**src/rtl/twpm_wb_pkg.sv**
```systemverilog
// Shared Wishbone definitions for the TwPM bus fabric: bus widths, the guard
// state encoding and the read value returned for unmapped or faulted reads.
package twpm_wb_pkg;

    localparam int WB_ADR_W = 32;
    localparam int WB_DAT_W = 32;
    localparam int WB_SEL_W = 4;

    // Also returned by the TPM register read mux for unmapped offsets.
    localparam logic [WB_DAT_W-1:0] DEFAULT_READ_VALUE = 32'hBADFABAC;

    typedef enum logic [1:0] {
        IDLE = 2'd0,
        BUSY = 2'd1,
        RESP = 2'd2
    } guard_state_t;

endpackage

```
**src/rtl/wb_bus_guard.sv**
```systemverilog
// Wishbone classic-cycle guard between the CPU bus master and the address decoder.
// Registers slave responses and ends any access no slave answers with an error.
module wb_bus_guard
    import twpm_wb_pkg::*;
#(
    parameter int                    TIMEOUT_CYCLES  = 255,
    parameter int                    CNT_WIDTH       = 8,
    parameter logic [WB_DAT_W-1:0]   ERR_READ_VALUE  = DEFAULT_READ_VALUE,
    parameter int                    FAULT_CNT_WIDTH = 16
) (
    input  logic                       clk_i,
    input  logic                       rst_i,

    input  logic [WB_ADR_W-1:0]        m_adr_i,
    input  logic [WB_DAT_W-1:0]        m_dat_i,
    input  logic                       m_we_i,
    input  logic [WB_SEL_W-1:0]        m_sel_i,
    input  logic                       m_stb_i,
    input  logic                       m_cyc_i,
    output logic [WB_DAT_W-1:0]        m_dat_o,
    output logic                       m_ack_o,
    output logic                       m_err_o,

    output logic [WB_ADR_W-1:0]        s_adr_o,
    output logic [WB_DAT_W-1:0]        s_dat_o,
    output logic                       s_we_o,
    output logic [WB_SEL_W-1:0]        s_sel_o,
    output logic                       s_stb_o,
    output logic                       s_cyc_o,
    input  logic [WB_DAT_W-1:0]        s_dat_i,
    input  logic                       s_ack_i,
    input  logic                       s_err_i,

    input  logic                       clr_i,
    output logic [WB_ADR_W-1:0]        fault_addr_o,
    output logic                       fault_we_o,
    output logic                       fault_valid_o,
    output logic [FAULT_CNT_WIDTH-1:0] fault_cnt_o,
    output logic                       fault_irq_o
);

    localparam logic [CNT_WIDTH-1:0] TIMEOUT_LAST = CNT_WIDTH'(TIMEOUT_CYCLES - 1);

    guard_state_t               state;
    guard_state_t               state_next;
    logic [CNT_WIDTH-1:0]       cnt;
    logic [CNT_WIDTH-1:0]       cnt_next;
    logic [WB_DAT_W-1:0]        dat_next;
    logic                       ack_next;
    logic                       err_next;
    logic [WB_ADR_W-1:0]        fault_addr_next;
    logic                       fault_we_next;
    logic                       fault_valid_next;
    logic [FAULT_CNT_WIDTH-1:0] fault_cnt_next;
    logic                       fault_irq_next;
    logic                       req;
    logic                       in_resp;

    assign req     = m_cyc_i & m_stb_i;
    assign in_resp = (state == RESP);

    // Dropping cyc/stb during the response cycle ends a stalled slave cycle
    // and keeps the same request from being issued twice.
    assign s_adr_o = m_adr_i;
    assign s_dat_o = m_dat_i;
    assign s_we_o  = m_we_i;
    assign s_sel_o = m_sel_i;
    assign s_cyc_o = m_cyc_i & ~in_resp;
    assign s_stb_o = m_stb_i & m_cyc_i & ~in_resp;

    always_ff @(posedge clk_i or posedge rst_i) begin
        if (rst_i) begin
            state         <= IDLE;
            cnt           <= '0;
            m_dat_o       <= '0;
            m_ack_o       <= 1'b0;
            m_err_o       <= 1'b0;
            fault_addr_o  <= '0;
            fault_we_o    <= 1'b0;
            fault_valid_o <= 1'b0;
            fault_cnt_o   <= '0;
            fault_irq_o   <= 1'b0;
        end else begin
            state         <= state_next;
            cnt           <= cnt_next;
            m_dat_o       <= dat_next;
            m_ack_o       <= ack_next;
            m_err_o       <= err_next;
            fault_addr_o  <= fault_addr_next;
            fault_we_o    <= fault_we_next;
            fault_valid_o <= fault_valid_next;
            fault_cnt_o   <= fault_cnt_next;
            fault_irq_o   <= fault_irq_next;
        end
    end

    always_comb begin
        state_next       = state;
        cnt_next         = cnt;
        dat_next         = m_dat_o;
        ack_next         = 1'b0;
        err_next         = 1'b0;
        fault_addr_next  = fault_addr_o;
        fault_we_next    = fault_we_o;
        fault_valid_next = fault_valid_o;
        fault_cnt_next   = fault_cnt_o;
        fault_irq_next   = 1'b0;

        // A clear is applied first so a timeout in the same cycle counts on top of it.
        if (clr_i) begin
            fault_cnt_next   = '0;
            fault_valid_next = 1'b0;
        end

        case (state)
            IDLE: begin
                if (req) begin
                    if (s_err_i) begin
                        err_next   = 1'b1;
                        state_next = RESP;
                    end else if (s_ack_i) begin
                        ack_next   = 1'b1;
                        dat_next   = s_dat_i;
                        state_next = RESP;
                    end else begin
                        cnt_next   = '0;
                        state_next = BUSY;
                    end
                end
            end

            BUSY: begin
                if (!m_cyc_i) begin
                    state_next = IDLE;
                end else if (s_err_i) begin
                    err_next   = 1'b1;
                    state_next = RESP;
                end else if (s_ack_i) begin
                    ack_next   = 1'b1;
                    dat_next   = s_dat_i;
                    state_next = RESP;
                end else if (cnt == TIMEOUT_LAST) begin
                    err_next         = 1'b1;
                    dat_next         = ERR_READ_VALUE;
                    state_next       = RESP;
                    fault_addr_next  = m_adr_i;
                    fault_we_next    = m_we_i;
                    fault_valid_next = 1'b1;
                    fault_irq_next   = 1'b1;
                    if (fault_cnt_next != {FAULT_CNT_WIDTH{1'b1}}) begin
                        fault_cnt_next = fault_cnt_next + FAULT_CNT_WIDTH'(1);
                    end
                end else begin
                    cnt_next = cnt + CNT_WIDTH'(1);
                end
            end

            RESP: begin
                state_next = IDLE;
            end

            default: begin
                state_next = IDLE;
            end
        endcase
    end

endmodule

```
**config.mk**
```make
export PLATFORM = ihp-sg13g2
export DESIGN_NAME = wb_bus_guard
export DESIGN_NICKNAME = d
export VERILOG_FILES = /design/src/rtl/twpm_wb_pkg.sv /design/src/rtl/wb_bus_guard.sv
export SDC_FILE = /design/constraint.sdc
export NUM_CORES = 1
export LEC_CHECK = 0
export BUFFER_PORTS_ARGS = -buffer_cell sg13g2_buf_2
export CORE_MARGIN = 25
export CORE_UTILIZATION = 45
export CTS_BUF_LIST = sg13g2_buf_8
export DETAILED_ROUTE_END_ITERATION = 10
export GPL_ROUTABILITY_DRIVEN = 0
export PLACE_DENSITY = 0.82
export SLEW_MARGIN = 20
export SYNTH_ARGS = -nofsm -noshare
export SYNTH_HDL_FRONTEND = slang
export SYNTH_SLANG_ARGS = --single-unit
```
**constraint.sdc**
```tcl
create_clock -name clk_i -period 2.7 [get_ports clk_i]
set_input_delay 0.135 -clock clk_i [delete_from_list [all_inputs] [get_ports clk_i]]
set_output_delay 0.135 -clock clk_i [all_outputs]
set_load 0.005 [all_outputs]
```
* Yosys cells after proc, flatten, opt, wreduce, memory -nomap -nowiden
Index checks and enable logic that the tools add are counted. W data, S select, Z words.
Operators by class: add/subtract/negate cells 2, equal/unequal tests 14, multiplexer cells 52, bitwise operators 6, reductions and logical operators 6
Operators by type and width (number):
- $mux W32 | 7
- $mux W16 | 7
- $pmux W32 S2 | 1
- $mux W8 | 7
- $mux W1 | 19
- $add A16 B1 Y16 const B | 1
- $ne A16 B16 Y1 const B | 1
- $ne A2 B2 Y1 const B | 8
- $pmux W8 S2 | 1
- $mux W2 | 7
- $add A8 B1 Y8 const B | 1
- $eq A8 B8 Y1 const B | 1
- $reduce_and A8 Y1 | 1
- $reduce_and A7 Y1 | 1
- $ne A5 B5 Y1 const B | 1
- $reduce_and A5 Y1 | 1
- $pmux W1 S2 | 2
- $pmux W2 S2 | 1
- $and A1 B1 Y1 | 3
- $ne A3 B3 Y1 const B | 1
- $not A1 Y1 | 3
- $eq A2 B1 Y1 const B | 1
- $eq A2 B2 Y1 const B | 1
- $logic_not A2 Y1 | 1
- 2 further kinds | 2
Storage, ports and cells: bits in registers 95, bits of input ports 108, output and inout bits 156, word-level logic and storage cells 90

* Depth between registers and ports, before layout
Gate-level depths: netlist (run 1).
word-level depth 8, gate-level depth with buffers 8, mapped depth without buffers 6

* Worst setup path after synthesis (run 1)
Ideal clock, no wire load.
path type register to register, from register cnt[2], to register fault_addr_o[0], library setup time 0.122 ns, arrival 1.098 ns, data required time 2.578 ns, setup slack 1.480 ns, stages on the path, launching flop included 8, buffers on the path 2, clock period less this slack 1.220 ns, cell sequence dfrbpq_1 > and4_2 > nand3_1 > or2_2 > inv_4 > buf_16 > buf_16 > mux2_1
On the way: word-level cells in the longest chain between the ends 2
Ends and longest elaborated chain:
- start: declaration | line wb_bus_guard.sv:46 | logic [CNT_WIDTH-1:0] cnt;
- start signal: assignment | line wb_bus_guard.sv:85 | cnt <= cnt_next;
- $eq A8 B8 Y1 | line wb_bus_guard.sv:142 | end else if (cnt == TIMEOUT_LAST) begin
- $reduce_and A5 Y1 (no line)
- end signal: assignment | line wb_bus_guard.sv:89 | fault_addr_o <= fault_addr_next;
- end: declaration | line wb_bus_guard.sv:35 | output logic [WB_ADR_W-1:0] fault_addr_o,
No other way between the ends. A chain may end at the register's enable or synchronous reset.

* Final worst setup path (run 1)
from register cnt[2], to register fault_addr_o[21]
Same word-level chain as after synthesis.

==> key figures, run 1 <==
Global route
  • Metal4 GRT Util: 0.0397%
  • Global-route wire length before repair: 28100 um
  • Congestion Overflow GR: 0
  • Largest net degree at the start of global routing: 17
  • Metal3 Use GR: 12.6%
  • Vias in the first global route: 3778
  • Grt peak-use layer: Metal2
  • Gr usage total: 7.47%
  • Antenna violations before repair: 0
  • GR Layer Usage Metal2: 17.7%

STA
  • Hold Slack: 0.0785 ns
  • Worst Tran Pin Value: 0.616 ns
  • Fmax: 574 MHz
  • Period utilisation layout: 64.5%
  • # setup viols final: 0
  • Final min period: 1.74 ns
  • Final hold vios: 0
  • Max Clock Skew: 0.00603 ns
  • Setup TNS: 0 ns
  • Worst slew margin: 75.4%
  • Unrepaired setup endpoints after global routing: no
  • Final Max Slew Viols: 0
  • Pins over their fanout limit: 1

Die
  • Die footprint: 34100 um^2
  • Die H: 185 um
  • DIE WIDTH: 185 um
  • Core ar.: 17700 um^2
  • IO Pins: 264
  • Rows: 35
  • Initial core utilization: 46.1%
  • TAP cells: 0

Min path
  • Critical hold path startpoint: s_dat_i[0]
  • WHS Endpoint: m_dat_o[0]
  • Min-delay worst type: in2reg
  • Min-Delay Path Depth: 3

Critical path
  • Critical path capture point type: flop
  • Critical Path AT: 1.85 ns
  • Largest stage delay on the critical path: 0.26 ns
  • RR Startpoint: cnt[2]
  • Slowest cell on crit path: nand3_1
  • CP required: 2.81 ns
  • Worst Setup Start Kind: flop
  • CP bufs+invs: 3
  • R2r setup slk: 0.96 ns
  • Crit path max-delay family: simple AND/OR/NAND/NOR gates
  • Worst-path cell chain: and4_2 -> nand3_1 -> or2_2 -> inv_4 -> buf_1 -> buf_1 -> mux2_2
  • CP Class: reg2reg
  • Critical Path Source: cnt[2]
  • R2R depth: 7
  • Most used cell, CP: buf_1
  • Crit-path max FO: 8
  • Reg-to-reg critical path endpoint: fault_addr_o[21]

Logic synthesis
  • Mapped Area: 8170 um^2
  • Mapped Cells: 449
  • Syn_area_per_cell: 18.2 um^2
  • Area share of the largest cell type after synthesis: 57.0%
  • Synth top area cells: dfrbpq_1, buf_1, mux2_1
  • YS warnings: 1
  • Netlist cell types: 34
  • Area leader, netlist: dfrbpq_1
  • Synth Flop Type: dfrbpq_1
  • Seq/Total Area, Yosys: 57.0%
  • Mapped Nets: 557
  • Synth Register Bits: 95

Routing
  • Antenna viol nets, final: 0
  • Routed vias: 3460
  • WL per Instance: 32.3 um
  • # DRC: 0
  • Metal3 Routed Length: 9260 um
  • Via-per-instance ratio: 5.72
  • WL Metal2: 10200 um
  • Total wire length: 19600 um
  • Initial DRC count: 144
  • Metal4 wire length: 115 um
  • Pre-antenna DRT Iters: 4

Power and ir drop
  • Power Dens Cells: 320 nW/um^2
  • Int Pwr: 2620 uW
  • Flop pwr share: 66.3%
  • NetSw: 511 uW
  • Gate power share: 8.3%
  • Clock power share: 25.4%
  • Leakage: 0.561 uW
  • Peak VDD IR: 4460 uV
  • Sw Share: 16.3%

Clock network
  • Clk Latency, worst-skew pair: 0.23 ns
  • CTS Buf Count: 17
  • Clock Path Buffers: 2
  • Setup bufs post-CTS: 0
  • Clock sinks: 95
  • Reg clk slew, reported paths: 0.03 ns
  • Root Buffer: buf_8
  • CTS H-tree depth: 4
  • Hold_buf cts: 0
  • CTS tree: built
  • Post-CTS resize count: 0

Status
  • Failing checks: fanout limit
  • Status: complete, but fails checks

Layout
  • Most common cell after layout, fill and taps aside: buf_2
  • Area Growth Syn to Fin: 19.7%
  • Share of cells above drive strength 1: 36.7%
  • Commonest cells after routing, fill and taps aside: buf_2, dfrbpq_1, inv_1
  • Layout net count: 714
  • # diodes: 0

Placed design
  • Port buffer count: 191
  • Detail Placement HPWL: 16500 um

Run
  • MaxCap Viol Count: 0
==> state kept, by name, summed over array words and instances (netlist names) <==
name,flops
fault_irq_o,1
m_dat_o,32
fault_valid_o,1
fault_addr_o,32
state,2
m_err_o,1
cnt,8
fault_we_o,1
fault_cnt_o,16
m_ack_o,1
==> cells in the mapped netlist, types with 5 or more instances <==
library cell / count
nor2_1: 14
a22oi_1: 23
nand2_1: 31
nor2b_1: 10
nand4_1: 7
and4_1: 5
inv_1: 52
nand2b_1: 5
o21ai_1: 23
nand3_1: 8
dfrbpq_1: 95
xnor2_1: 9
and2_1: 5
a21oi_1: 5
nor3_1: 10
mux2_1: 30
buf_1: 80
nor4_2: 6
==> through the flow <==
stage	instances	area, um^2	worst slack [ns]	total power (uW)	util [%]
floorplan	449	8170	0.719	2200	-
global placement	587	9370	1.06	2340	52.9
detailed placement	587	9370	0.975	2360	52.9
CTS	605	9780	0.964	3150	55.2
global route	605	9780	0.840	3240	55.2
finish	605	9780	0.958	3130	55.2
==> how the worst max path moves through the flow <==
stage                       endpoint  slack [ns]  cells past startpoint
finish              fault_addr_o[21]        0.96                      7
global route        fault_addr_o[21]        0.84                      7
CTS                 fault_addr_o[21]        0.96                      7
detailed placement  fault_addr_o[21]        0.98                      7
global placement    fault_addr_o[21]        1.06                      7
floorplan                     cnt[0]        0.72                      1
==> tightest hold or removal path: stages <==
cell	delay, ns
buf_2	0.06
nand2_1	0.03
o21ai_1	0.05
==> layer usage <==
| layer | vias up | part of all wire (%) |
|---|---|---|
| Metal2 | 1621 | 52 |
| Metal5 | - | 0 |
| Metal1 | 1807 | - |
| Metal4 | 0 | 0.59 |
| Metal3 | 32 | 47 |
==> power groups by stage <==
stage | sequential, uW | clock, uW | combinational, uW
2_1_floorplan | 2100 | 0 | 104
5_1_grt | 2090 | 863 | 288
6_report | 2080 | 794 | 261
3_5_place_dp | 2090 | 0 | 263
4_1_cts | 2080 | 812 | 264
3_3_place_gp | 2090 | 0 | 256
==> layout make-up <==
cell class	count	area [um^2]
multi-input combinational	214	2450
timing repair buffer	225	1980
clock buffer	17	401
inverter	53	294
clock inverter	1	5.44
sequential	95	4650
fill	945	7940
==> cells by family after synthesis <==
kind of cell | synth area share [%]
buffers and inverters | 13.1
DFF | 57.0
muxes | 7.64
and+or+nand+nor | 13.6
xor gates and xnor gates | 2.31
AOI/OAI and AO/OA | 6.34
Note: power is estimated with default switching activity, not from simulation.
==> run 2: changes to the inputs <==
--- a/config.mk
+++ b/config.mk
@@ -7,7 +7,7 @@
 export LEC_CHECK = 0
 export BUFFER_PORTS_ARGS = -buffer_cell sg13g2_buf_2
 export CORE_MARGIN = 25
-export CORE_UTILIZATION = 45
+export CORE_UTILIZATION = 43
 export CTS_BUF_LIST = sg13g2_buf_8
 export DETAILED_ROUTE_END_ITERATION = 10
 export GPL_ROUTABILITY_DRIVEN = 0
==> constraint.sdc (replaced) <==
create_clock -name clk_i -period 1.5 [get_ports clk_i]
set_input_delay 0.075 -clock clk_i [delete_from_list [all_inputs] [get_ports clk_i]]
set_output_delay 0.075 -clock clk_i [all_outputs]
set_load 0.005 [all_outputs]
==> key figures, run 2 (synthesis results as in run 1) <==
Routing
  • WL per Instance: 29.9 um (-7.6%)
  • Via-per-instance ratio: 5.63 (-1.6%)
  • Initial DRC count: 153 (+6.3%)
  • Total wire length: 18300 um (-6.3%)
  • Antenna viol nets, final: 0 (unchanged)
  • Routed vias: 3457 (-0.087%)
  • Pre-antenna DRT Iters: 4 (unchanged)
  • # DRC: 0 (unchanged)

STA
  • Worst slew margin: 87.5% (+12 points)
  • Fmax: 712 MHz (+24%)
  • Unrepaired setup endpoints after global routing: no
  • Period utilisation layout: 93.7% (+29 points)
  • Max Clock Skew: 0.00487 ns (-0.00116 ns)
  • Final hold vios: 0 (unchanged)
  • # setup viols final: 0 (unchanged)
  • Final Max Slew Viols: 0 (unchanged)
  • Hold Slack: 0.0194 ns (-0.0591 ns)
  • Final min period: 1.40 ns (-0.337 ns)
  • Pins over their fanout limit: 1 (unchanged)
  • Post-route worst setup slack: 0.0950 ns (-0.863 ns)
  • Worst Tran Pin Value: 0.312 ns (-0.303 ns)
  • Setup TNS: 0 ns (unchanged)

Power and ir drop
  • Power Dens Cells: 568 nW/um^2 (+77%)
  • Peak VDD IR: 11400 uV (+160%)
  • Leakage: 0.614 uW (+9.4%)

Critical path
  • Critical Path AT: 1.51 ns (-0.34 ns)
  • Worst-path cell chain: and4_2 -> nand3_1 -> buf_1 -> buf_4 -> nor3_1 -> and4_1 -> nor3_1
  • CP required: 1.61 ns (-1.20 ns)
  • CP bufs+invs: 2 (-1)
  • Slowest cell on crit path: and4_2
  • Largest stage delay on the critical path: 0.23 ns (-0.03 ns)
  • Crit path max-delay family: simple AND/OR/NAND/NOR gates
  • Worst Setup Start Kind: flop
  • CP Class: reg2reg
  • Crit-path max FO: 8 (unchanged)
  • Critical path capture point type: flop
  • Most used cell, CP: nor3_1

Die
  • DIE WIDTH: 188 um (+1.7%)
  • Core ar.: 18700 um^2 (+5.4%)
  • Die H: 188 um (+1.7%)
  • IO Pins: 264 (unchanged)
  • TAP cells: 0 (unchanged)
  • Die footprint: 35300 um^2 (+3.4%)
  • Rows: 36 (+2.9%)
  • Initial core utilization: 43.7% (-2.4 points)

Run
  • MaxCap Viol Count: 0 (unchanged)

Placed design
  • Dpl cells: 596 (+1.5%)
  • Detail Placement HPWL: 15300 um (-7.0%)
  • Port buffer count: 191 (unchanged)
  • Dpl ws: 0.112 ns (-0.863 ns)

Clock network
  • Post-CTS resize count: 0 (unchanged)
  • CTS Buf Count: 17 (unchanged)
  • Clock Path Buffers: 2 (unchanged)
  • Clock sinks: 95 (unchanged)
  • Hold_buf cts: 0 (unchanged)
  • Setup bufs post-CTS: 0 (unchanged)
  • CTS H-tree depth: 4 (unchanged)
  • Root Buffer: buf_8
  • Reg clk slew, reported paths: 0.03 ns (about the same)
  • Clk Latency, worst-skew pair: 0.23 ns (about the same)
  • CTS tree: built

Global route
  • Antenna violations before repair: 0 (unchanged)
  • Vias in the first global route: 3762 (-0.42%)
  • Congestion Overflow GR: 0 (unchanged)
  • Gr usage total: 6.91% (-0.56 points)
  • Global-route wire length before repair: 27600 um (-1.7%)
  • Largest net degree at the start of global routing: 17 (unchanged)

Layout
  • # diodes: 0 (unchanged)
  • Commonest cells after routing, fill and taps aside: buf_2, dfrbpq_1, inv_1
  • Area Growth Syn to Fin: 21.1%
  • Layout net count: 723 (+1.3%)
  • Regs by FF count: fault_addr_o: 32 flops, m_dat_o: 32 flops, fault_cnt_o: 16 flops
  • Most common cell after layout, fill and taps aside: buf_2
  • Share of cells above drive strength 1: 37.5% (+0.77 points)
  • Final cell count without fillers: 614 (+1.5%)

Status
  • Failing checks: fanout limit
  • Status: complete, but fails checks

Min path
  • Min-delay worst type: in2reg
==> run 2: changes by cell type in the layout (fill, tap and decap cells not counted), sizes merged <==
cell and change:
buf +9
==> run 2: worst reg2reg max path, stage by stage (launching register included) <==
cell and delay (ns):
dfrbpq_1 0.21, and4_2 0.23, nand3_1 0.11, buf_1 0.15
buf_4 0.13, nor3_1 0.21, and4_1 0.21, nor3_1 0.03
==> run 2: stage by stage <==
| stage | cell area (um^2) | util [%] | total power [uW] |
|---|---|---|---|
| 3_5_place_dp | 9490 | 50.8 | 4240 |
| 4_1_cts | 9890 | 53.0 | 5680 |
| 2_1_floorplan | 8170 | - | 3950 |
| 6_report | 9890 | 53.0 | 5620 |
| 3_3_place_gp | 9490 | 50.8 | 4220 |
| 5_1_grt | 9890 | 53.0 | 5820 |
==> run 2: path summary, 6_finish.rpt <==
check / from / end / slack, ns / cells after the start
setup / recovery: cnt[2] / fault_cnt_o[12] / 0.1 / 7
hold / removal: s_dat_i[24] / m_dat_o[24] / 0.02 / 3
setup reg to reg: cnt[2] / fault_cnt_o[12] / 0.1 / 7
hold reg to reg: m_dat_o[14] / m_dat_o[14] / 0.28 / 2
max in group asynchronous: rst_i / m_dat_o[26] / 0.88 / 4
min in group asynchronous: rst_i / fault_addr_o[8] / 0.09 / 2
==> run 2: routing by layer <==
| metal | track usage [%] | wire [um] | vias to the layer above |
|---|---|---|---|
| Metal5 | 0 | 0 | - |
| Metal4 | 0.211 | 157 | 0 |
| Metal3 | 11.4 | 8400 | 47 |
| Metal2 | 16.6 | 9790 | 1588 |
| Metal1 | - | - | 1822 |
==> run 2: cell type report <==
type / count / area [um^2]
inverters: 53 / 296
repair buffers: 234 / 2090
multi-input cells: 214 / 2450
flip-flops and latches: 95 / 4650
fillers: 1025 / 8790
clock buffers: 17 / 401
clock inverters: 1 / 5.44
==> run 2: power by group <==
| part | internal [uW] | switching [uW] |
|---|---|---|
| combinational | 231 | 231 |
| clock | 827 | 590 |
| sequential | 3660 | 75.7 |
| total | 4720 | 896 |
==> run 3: changes to the inputs <==
--- a/config.mk
+++ b/config.mk
@@ -7,7 +7,7 @@
 export LEC_CHECK = 0
 export BUFFER_PORTS_ARGS = -buffer_cell sg13g2_buf_2
 export CORE_MARGIN = 25
-export CORE_UTILIZATION = 43
+export CORE_UTILIZATION = 45
 export CTS_BUF_LIST = sg13g2_buf_8
 export DETAILED_ROUTE_END_ITERATION = 10
 export GPL_ROUTABILITY_DRIVEN = 0
==> constraint.sdc (replaced) <==
create_clock -name clk_i -period 1.6 [get_ports clk_i]
set_input_delay 0.08 -clock clk_i [delete_from_list [all_inputs] [get_ports clk_i]]
set_output_delay 0.08 -clock clk_i [all_outputs]
set_load 0.005 [all_outputs]
==> key figures, run 3 (synthesis results as in run 1) <==
Die
  • Die H: 185 um (-1.6%)
  • Rows: 35 (-2.8%)
  • TAP cells: 0 (unchanged)
  • Core ar.: 17700 um^2 (-5.2%)
  • IO Pins: 264 (unchanged)
  • DIE WIDTH: 185 um (-1.6%)
  • Die footprint: 34100 um^2 (-3.3%)
  • Initial core utilization: 46.1% (+2.4 points)

Routing
  • Routed vias: 3648 (+5.5%)
  • Via-per-instance ratio: 5.95 (+5.7%)
  • Initial DRC count: 134 (-12%)
  • Total wire length: 20000 um (+9.3%)
  • Metal3 Routed Length: 9110 um (+8.5%)
  • WL per Instance: 32.7 um (+9.5%)
  • WL Metal2: 10700 um (+9.5%)
  • Antenna viol nets, final: 0 (unchanged)
  • Pre-antenna DRT Iters: 4 (unchanged)
  • Metal4 wire length: 218 um (+39%)
  • # DRC: 0 (unchanged)

STA
  • # setup viols final: 0 (unchanged)
  • Worst slew margin: 86.4% (-1.2 points)
  • Pins over their fanout limit: 1 (unchanged)
  • Hold Slack: 0.0255 ns (+0.00614 ns)
  • Final Max Slew Viols: 0 (unchanged)
  • Final min period: 1.46 ns (+0.0553 ns)
  • Worst Tran Pin Value: 0.342 ns (+0.0291 ns)
  • Final hold vios: 0 (unchanged)
  • Max Clock Skew: 0.00407 ns (-0.000803 ns)
  • Unrepaired setup endpoints after global routing: no
  • Period utilisation layout: 91.3% (-2.4 points)
  • Fmax: 685 MHz (-3.8%)
  • Post-route worst setup slack: 0.140 ns (+0.0447 ns)
  • Setup TNS: 0 ns (unchanged)

Layout
  • Share of cells above drive strength 1: 36.9% (-0.59 points)
  • # diodes: 0 (unchanged)
  • Filler cell count: 935 (-8.8%)
  • Most common cell after layout, fill and taps aside: buf_2
  • Area Growth Syn to Fin: 20.5%
  • Commonest cells after routing, fill and taps aside: buf_2, dfrbpq_1, inv_1
  • Fin area: 9850 um^2 (-0.44%)
  • Layout net count: 722 (-0.14%)
  • Regs by FF count: fault_addr_o: 32 flops, m_dat_o: 32 flops, fault_cnt_o: 16 flops
  • Final Core Density: 55.6% (+2.6 points)

Clock network
  • Clk Latency, worst-skew pair: 0.22 ns (about the same)
  • Reg clk slew, reported paths: 0.03 ns (about the same)
  • CTS Buf Count: 17 (unchanged)
  • Post-CTS resize count: 0 (unchanged)
  • Clock Path Buffers: 2 (unchanged)
  • Hold_buf cts: 0 (unchanged)
  • Clock sinks: 95 (unchanged)
  • CTS tree: built
  • CTS H-tree depth: 4 (unchanged)
  • Setup bufs post-CTS: 0 (unchanged)
  • Root Buffer: buf_8

Status
  • Failing checks: fanout limit
  • Status: complete, but fails checks

Global route
  • Antenna violations before repair: 0 (unchanged)
  • Congestion Overflow GR: 0 (unchanged)
  • Vias in the first global route: 3802 (+1.1%)
  • Metal3 Use GR: 12.5% (+1.1 points)
  • Metal4 GRT Util: 0.0397% (-0.17 points)
  • Grt peak-use layer: Metal2
  • GR Layer Usage Metal2: 18.7% (+2.1 points)
  • Largest net degree at the start of global routing: 17 (unchanged)
  • Gr usage total: 7.64% (+0.74 points)
  • Global-route wire length before repair: 28700 um (+4.0%)

Power and ir drop
  • Power Dens Cells: 538 nW/um^2 (-5.3%)
  • Leakage: 0.559 uW (-9.0%)
  • Peak VDD IR: 5290 uV (-54%)

Critical path
  • Critical path capture point type: flop
  • CP required: 1.69 ns (+0.08 ns)
  • CP Class: reg2reg
  • Critical Path AT: 1.55 ns (+0.04 ns)
  • Crit-path max FO: 6 (-2)
  • Worst Setup Start Kind: flop

Run
  • MaxCap Viol Count: 0 (unchanged)

Placed design
  • Detail Placement HPWL: 16800 um (+9.3%)
  • Placed cell areas: 9440 um^2 (-0.46%)
  • Dpl ws: 0.164 ns (+0.0518 ns)
  • Port buffer count: 191 (unchanged)

Min path
  • Min-delay worst type: in2reg
run 3: worst paths after layout:
path	depth (start not counted)	end	startpoint	slack, ns
min in group asynchronous	2	m_dat_o[30]	rst_i	0.12
worst min-delay path	3	m_dat_o[30]	s_dat_i[30]	0.03
worst max-delay path	6	fault_cnt_o[11]	fault_cnt_o[0]	0.14
worst max register to register	6	fault_cnt_o[11]	fault_cnt_o[0]	0.14
worst min register to register	2	m_dat_o[30]	m_dat_o[30]	0.28
max in group asynchronous	4	fault_cnt_o[3]	rst_i	0.96
run 3: final cells by class:
| type | count | area [um^2] | share of cell area (%) |
|---|---|---|---|
| Clock buffer | 17 | 401 | 4.07 |
| Multi-Input combinational cell | 214 | 2450 | 24.8 |
| Clock inverter | 1 | 5.44 | 0.0553 |
| Inverter | 53 | 296 | 3.00 |
| Sequential cell | 95 | 4650 | 47.2 |
| Timing Repair Buffer | 233 | 2050 | 20.8 |
run 3: where the power goes:
| group | total, uW | internal [uW] | switching (uW) |
|---|---|---|---|
| Clock | 1340 | 775 | 565 |
| Sequential | 3510 | 3430 | 72.4 |
| Combinational | 450 | 217 | 233 |
run 3: routing by layer:
layer	vias up	part of all wire, %
Metal4	0	1.1
Metal1	1823	-
Metal5	-	0
Metal3	73	45
Metal2	1752	53
run 3: worst max-delay path: stages (launching register included):
cell and delay, ns:
dfrbpq_1 0.25, nor2b_1 0.19, nand4_1 0.33, buf_1 0.20, nor4_2 0.16, xnor2_1 0.10
o21ai_1 0.10
run 3: through the flow:
| step | power, uW | cells |
|---|---|---|
| 2_1_floorplan | 3700 | 449 |
| 3_3_place_gp | 3960 | 595 |
| 3_5_place_dp | 3990 | 595 |
| 4_1_cts | 5330 | 613 |
| 5_1_grt | 5470 | 613 |
| 6_report | 5300 | 613 |
